### config.mk
export PLATFORM = ihp-sg13g2
export DESIGN_NAME = alu_exec_unit
export DESIGN_NICKNAME = d
export VERILOG_FILES = /design/src/rtl/alu_exec_unit.sv
export SDC_FILE = /design/constraint.sdc
export NUM_CORES = 1
export LEC_CHECK = 0
export ABC_AREA = 1
export BUFFER_PORTS_ARGS = -buffer_cell sg13g2_buf_2
export CAP_MARGIN = 20
export CORE_UTILIZATION = 55
export CTS_BUF_LIST = sg13g2_buf_4
export CTS_CLUSTER_DIAMETER = 80
export DETAILED_ROUTE_END_ITERATION = 12
export PLACE_DENSITY = 0.73
export SKIP_LAST_GASP = 1
export SLEW_MARGIN = 20
export SYNTH_ARGS = -nofsm -noshare
export SYNTH_HDL_FRONTEND = slang
export SYNTH_SLANG_ARGS = --single-unit
export TNS_END_PERCENT = 30
### constraint.sdc
create_clock -name clk -period 7.05 [get_ports clk]
set_input_delay 1.41 -clock clk [delete_from_list [all_inputs] [get_ports clk]]
set_output_delay 1.41 -clock clk [all_outputs]
set_load 0.01 [all_outputs]
### src/rtl/alu_exec_unit.sv
// Integer execute unit: single-cycle RV32-style ALU and branch compare, plus an
// optional iterative shift-add multiplier. Results sit in HOLD until the consumer takes them.
module alu_exec_unit #(
   parameter int XLEN   = 32,
   parameter bit MUL_EN = 1'b1
) (
   input  logic            clk,
   input  logic            rst_n,
   input  logic            in_valid,
   output logic            in_ready,
   input  logic [1:0]      alu_op,
   input  logic [2:0]      funct3,
   input  logic [6:0]      funct7,
   input  logic [XLEN-1:0] op_a,
   input  logic [XLEN-1:0] op_b,
   output logic            out_valid,
   input  logic            out_ready,
   output logic [XLEN-1:0] result,
   output logic            br_taken,
   output logic            zero,
   output logic            illegal
);

   localparam int SHW = $clog2(XLEN);
   localparam int CW  = $clog2(XLEN);

   typedef enum logic [1:0] {IDLE, BUSY, HOLD} state_t;

   state_t            state_q, state_d;
   logic [XLEN-1:0]   result_q, result_d;
   logic              br_q, br_d, zero_q, zero_d, ill_q, ill_d, ov_q, ov_d;
   logic [XLEN-1:0]   mcand_q, mcand_d, mplier_q, mplier_d, acc_q, acc_d;
   logic [CW-1:0]     cnt_q, cnt_d;

   logic [XLEN-1:0]   op_res;
   logic              op_br, op_ill, op_mul;
   logic [SHW-1:0]    shamt;
   logic              eq, lt_s, lt_u, accept;
   logic [XLEN-1:0]   acc_step;

   assign shamt = op_b[SHW-1:0];
   assign eq    = (op_a == op_b);
   assign lt_s  = ($signed(op_a) < $signed(op_b));
   assign lt_u  = (op_a < op_b);

   // Decode and evaluate the incoming request; only used at the accept edge.
   always_comb begin
      op_res = '0;
      op_br  = 1'b0;
      op_ill = 1'b0;
      op_mul = 1'b0;
      unique case (alu_op)
         2'b00: op_res = op_a + op_b;
         2'b01: begin
            op_res = op_a - op_b;
            case (funct3)
               3'b000:  op_br = eq;
               3'b001:  op_br = ~eq;
               3'b100:  op_br = lt_s;
               3'b101:  op_br = ~lt_s;
               3'b110:  op_br = lt_u;
               3'b111:  op_br = ~lt_u;
               default: op_ill = 1'b1;
            endcase
         end
         2'b10: begin
            if (funct7 == 7'b0000000) begin
               case (funct3)
                  3'b000:  op_res = op_a + op_b;
                  3'b001:  op_res = op_a << shamt;
                  3'b010:  op_res = {{(XLEN-1){1'b0}}, lt_s};
                  3'b011:  op_res = {{(XLEN-1){1'b0}}, lt_u};
                  3'b100:  op_res = op_a ^ op_b;
                  3'b101:  op_res = op_a >> shamt;
                  3'b110:  op_res = op_a | op_b;
                  default: op_res = op_a & op_b;
               endcase
            end else if (funct7 == 7'b0100000 && funct3 == 3'b000) begin
               op_res = op_a - op_b;
            end else if (funct7 == 7'b0100000 && funct3 == 3'b101) begin
               op_res = $signed(op_a) >>> shamt;
            end else if (funct7 == 7'b0000001 && funct3 == 3'b000 && MUL_EN) begin
               op_mul = 1'b1;
            end else begin
               op_ill = 1'b1;
            end
         end
         default: op_ill = 1'b1;
      endcase
      if (op_ill) begin
         op_res = '0;
         op_br  = 1'b0;
      end
   end

   assign in_ready = (state_q == IDLE) | ((state_q == HOLD) & out_ready);
   assign accept   = in_valid & in_ready;
   assign acc_step = acc_q + (mplier_q[0] ? mcand_q : '0);

   always_comb begin
      state_d  = state_q;
      result_d = result_q;
      br_d     = br_q;
      zero_d   = zero_q;
      ill_d    = ill_q;
      ov_d     = ov_q;
      mcand_d  = mcand_q;
      mplier_d = mplier_q;
      acc_d    = acc_q;
      cnt_d    = cnt_q;
      case (state_q)
         BUSY: begin
            acc_d    = acc_step;
            mcand_d  = mcand_q << 1;
            mplier_d = mplier_q >> 1;
            cnt_d    = cnt_q + 1'b1;
            if (cnt_q == CW'(XLEN - 1)) begin
               state_d  = HOLD;
               ov_d     = 1'b1;
               result_d = acc_step;
               zero_d   = (acc_step == '0);
               br_d     = 1'b0;
               ill_d    = 1'b0;
            end
         end
         default: begin
            if (accept && op_mul) begin
               state_d  = BUSY;
               ov_d     = 1'b0;
               mcand_d  = op_a;
               mplier_d = op_b;
               acc_d    = '0;
               cnt_d    = '0;
            end else if (accept) begin
               state_d  = HOLD;
               ov_d     = 1'b1;
               result_d = op_res;
               br_d     = op_br;
               zero_d   = (op_res == '0);
               ill_d    = op_ill;
            end else if (state_q == HOLD && out_ready) begin
               state_d = IDLE;
               ov_d    = 1'b0;
            end
         end
      endcase
   end

   always_ff @(posedge clk or negedge rst_n) begin
      if (!rst_n) begin
         state_q  <= IDLE;
         result_q <= '0;
         br_q     <= 1'b0;
         zero_q   <= 1'b0;
         ill_q    <= 1'b0;
         ov_q     <= 1'b0;
         mcand_q  <= '0;
         mplier_q <= '0;
         acc_q    <= '0;
         cnt_q    <= '0;
      end else begin
         state_q  <= state_d;
         result_q <= result_d;
         br_q     <= br_d;
         zero_q   <= zero_d;
         ill_q    <= ill_d;
         ov_q     <= ov_d;
         mcand_q  <= mcand_d;
         mplier_q <= mplier_d;
         acc_q    <= acc_d;
         cnt_q    <= cnt_d;
      end
   end

   assign out_valid = ov_q;
   assign result    = result_q;
   assign br_taken  = br_q;
   assign zero      = zero_q;
   assign illegal   = ill_q;

endmodule

==> flow_results.org <==
** Logic synthesis
- After technology mapping, the gate count stands at between 2000 and 3000.
- Syn_nets :: about 2800
- For this run, the register share of the synthesized area comes to a little under a quarter.
- Ranked by instance count, the synthesized netlist is headed by 520 x nand2_1, 328 x inv_1, 322 x nand3_1.
- Among all cell types in the netlist, the one instantiated most often is nand2_1.
- Portion of synthesized cell area occupied by the leading cell type :: between 20% and 30%
- After synthesis the cells add up to roughly 30000 sq um.
- The most used flip-flop cell after synthesis is dfrbpq_1.
- Per-instance average area after synthesis :: between 10 and 15 sq um
- dfrbpq_1 takes more of the synthesized area than any other cell.
- After synthesis, the netlist uses 33 different library cells.
- By area the synthesized netlist is led by dfrbpq_1 23%, nand2_1 13%, nand3_1 10%.
- For this run, the number of Yosys warnings is 1.
- Seq cells post-synth :: approximately 140

** Worst setup path
- The largest single stage delay on the critical path is roughly 210 ps.
- CP startpoint kind :: input pin
- The cell that appears most often on the critical path is nand2_1.
- Of all nets on the critical path, the largest fanout is 8.
- Critical Path AT :: a little under 5000 ps
- Data on the critical path is required at its endpoint by 7320 ps.
- Grouping stages by cell kind, the critical path spends the most delay in simple AND/OR/NAND/NOR gates.
- Among all stages on the critical path, the largest delay is contributed by buf_1.
- CP Buf/Inv Count :: 6
- STA classifies the critical path endpoint as a register.
- Kind of critical path :: in -> reg

** Clock network
- CTS HTree Levels :: 5
- Clock tree synthesis found a total of roughly 140 sinks.
- Clock buffer count from CTS :: between 40 and 50
- Clock tree synthesis selected as its root buffer the cell buf_4.
- Clock-pin slew was measured on the worst setup and hold paths at 40 ps.
- # resized after CTS :: 0
- The clock reaches the later pin of the worst-skew pair after a little under 400 ps.
- Number of hold buffers added after cts :: 0
- TritonCTS clock tree :: done
- Buffer count from post-CTS setup fixing :: 0
- Clk buf depth :: 3

** Placement
- After detailed placement, the total cell area comes to 29700 sq um.
- Post-Place Setup Slack :: between 2000 and 2500 ps
- Number of input and output port buffers inserted :: 116
- Gp weighted congestion :: 0.6424
- The HPWL after detailed placement is 69500 microns.

** Route
- Vias per Instance :: between 6 and 7
- Post-route DRC :: 0
- After detailed routing, the average wire length per cell comes to 28.21 microns.
- After detailed routing, the Metal3 layer carries roughly 38000 microns of wire.
- In this run the remaining antenna-violating nets after routing total 0.
- Routed wire length on Metal4 :: between 8000 and 9000 microns
- Number of design-rule violations left by the first detailed-router iteration :: 1837
- Final WL :: between 80000 and 90000 microns
- Detailed routing inserted a total of ~20000 vias.
- Number of detailed-routing iterations run before antenna repair :: 5
- Wire length on Metal2 :: ~36000 microns

** Floorplan
- The core region is 52250 sq um.
- The die covers approximately 71000 sq um.
- Horizontal die dimension :: around 270 microns
- Initial standard-cell utilization of the core :: a little under three fifths
- Height of the die :: 266.0 microns
- Inserted tap cell count :: 0
- Total I/O pin count :: 117
- Number of standard-cell rows in the floorplan :: 60

** STA
- Maximum achievable frequency :: 212.7 MHz
- For the pin with the worst max-slew slack, the measured transition is 808.2 ps.
- Count of endpoints failing hold in the final timing report :: 0
- Worst Clk Skew :: 21.12 ps
- Clock period minus worst slack :: between 4000 and 5000 ps
- Crit share post-route :: about 67%
- Setup violations remaining at the end of the flow were counted as 0.
- Setup repair after global routing missed its margin :: no
- The max-fanout violation count came to 1.
- After routing, the total negative slack on setup checks comes to 0 ps.
- The count of pins over their slew limit was 0.
- In this run the tightest slew margin relative to its limit is approximately two thirds.
- In the post-route analysis, the smallest setup slack over all paths is ~2300 ps.

** Status
- The run finished, with violations left.
- Violated checks :: max-fanout violations

** Finish
- The area growth from synthesis to layout is 3.822%.
- Final cell area excluding filler cells :: between 30000 and 40000 sq um
- After filler insertion, the fill cell instance count of the layout stands at about 3200.
- Net count of the finished layout :: roughly 3000
- The number of antenna diodes in the final layout is 0.
- In the final layout, the share of cells above drive strength 1 is about a tenth.

** Global route
- Largest net degree at the start of global routing :: 17
- Global routing used between 10% and 20% of the available tracks.
- The number of antenna violations at the first check in global routing is 0.
- Via count of the first global-routing pass :: between 15000 and 20000
- Total grt overflow :: 0
- The first global-routing pass estimated 124500 microns of wire.

** Job
- # Max-Cap Violations :: 0

** Min path
- The worst hold path belongs to the class reg -> reg.

** Pwr
- After layout, the design draws a total of 2.011 mW.
- In this run the power density over the cells is between 60 and 70 nW/um^2.
- Worst voltage drop across the vdd grid :: between 2 and 2.5 mV
- Leakage power summed over all cells :: approximately 1500 nW
[registers in the layout, indices dropped and copies added (netlist names)]
name / count
mcand_q: 32
zero: 1
result: 32
state_q: 2
acc_q: 32
cnt_q: 5
br_taken: 1
mplier_q: 32
illegal: 1
[area by class of cell]
class / count / area (sq um) / share of cell area, %
clock buffer: 49 / 711.2 / 2.335
inverter: 355 / 1989 / 6.528
clock inverter: 10 / 54.43 / 0.1787
timing repair buffer: 314 / 2489 / 8.172
sequential: 138 / 6760 / 22.19
multi-input combinational: 2049 / 18460 / 60.59
[path summary, 6_finish.rpt]
check / start / end / slack (ps) / cells past startpoint
max: op_b[1] / zero / 2350 / 36
min: result[16] / result[16] / 290 / 2
max reg2reg: mplier_q[0] / zero / 3750 / 30
min reg2reg: result[16] / result[16] / 290 / 2
max in group asynchronous: rst_n / mplier_q[28] / 4560 / 6
min in group asynchronous: rst_n / acc_q[5] / 1420 / 2
[cells in the final DEF, fill, tap and decap left out, drive strengths merged, types with 50 or more instances in the layout]
cell type  instances
a21oi            207
a221oi            80
a22oi             51
buf              363
dfrbpq           138
inv              365
nand2            599
nand2b            50
nand3            322
nor2             311
nor3              52
o21ai            191
[worst reg2reg max path, delay by kind of cell (launching register included)]
family                 cells  stage delay (ps)
AOI/OAI and AO/OA          3              440
buffers and inverters      1              160
and+or+nand+nor           26             2340
DFF                        1              230
[metal layers]
layer | vias to the layer above | track usage (%) | share of wire (%)
Metal1 | 9430 | - | -
Metal2 | 8849 | 35.12 | 44
Metal3 | 1208 | 24.65 | 46
Metal4 | 48 | 1.213 | 9.9
Metal5 | - | 0 | 0.32
[cell families (layout without fill, tap and decap cells)]
| kind of cell | after synthesis | in the layout | share of synthesized area, % |
|---|---|---|---|
| flip-flops | 138 | 138 | 23.04 |
| AO/OA/AOI/OAI | 558 | 558 | 19.41 |
| AND/OR/NAND/NOR | 1426 | 1426 | 40.11 |
| buffers and inverters | 545 | 728 | 14.05 |
| XOR/XNOR | 51 | 51 | 2.523 |
| multiplexers | 14 | 14 | 0.8658 |
[stage by stage]
stage	hold slack [ps]	instances	utilization (%)
finish	294.8	2915	58.30
global route	306.8	2915	58.30
CTS	296.3	2915	58.30
detailed placement	285.7	2856	56.83
global placement	279.0	2856	56.83
floorplan	268.8	2732	-
[report_power, final]
part | switching, mW | internal (mW) | total (mW)
Clock | 0.223 | 0.258 | 0.481
Sequential | 0.00938 | 1.02 | 1.03
Combinational | 0.333 | 0.163 | 0.496
No activity file was read; power rests on OpenSTA's default activity.
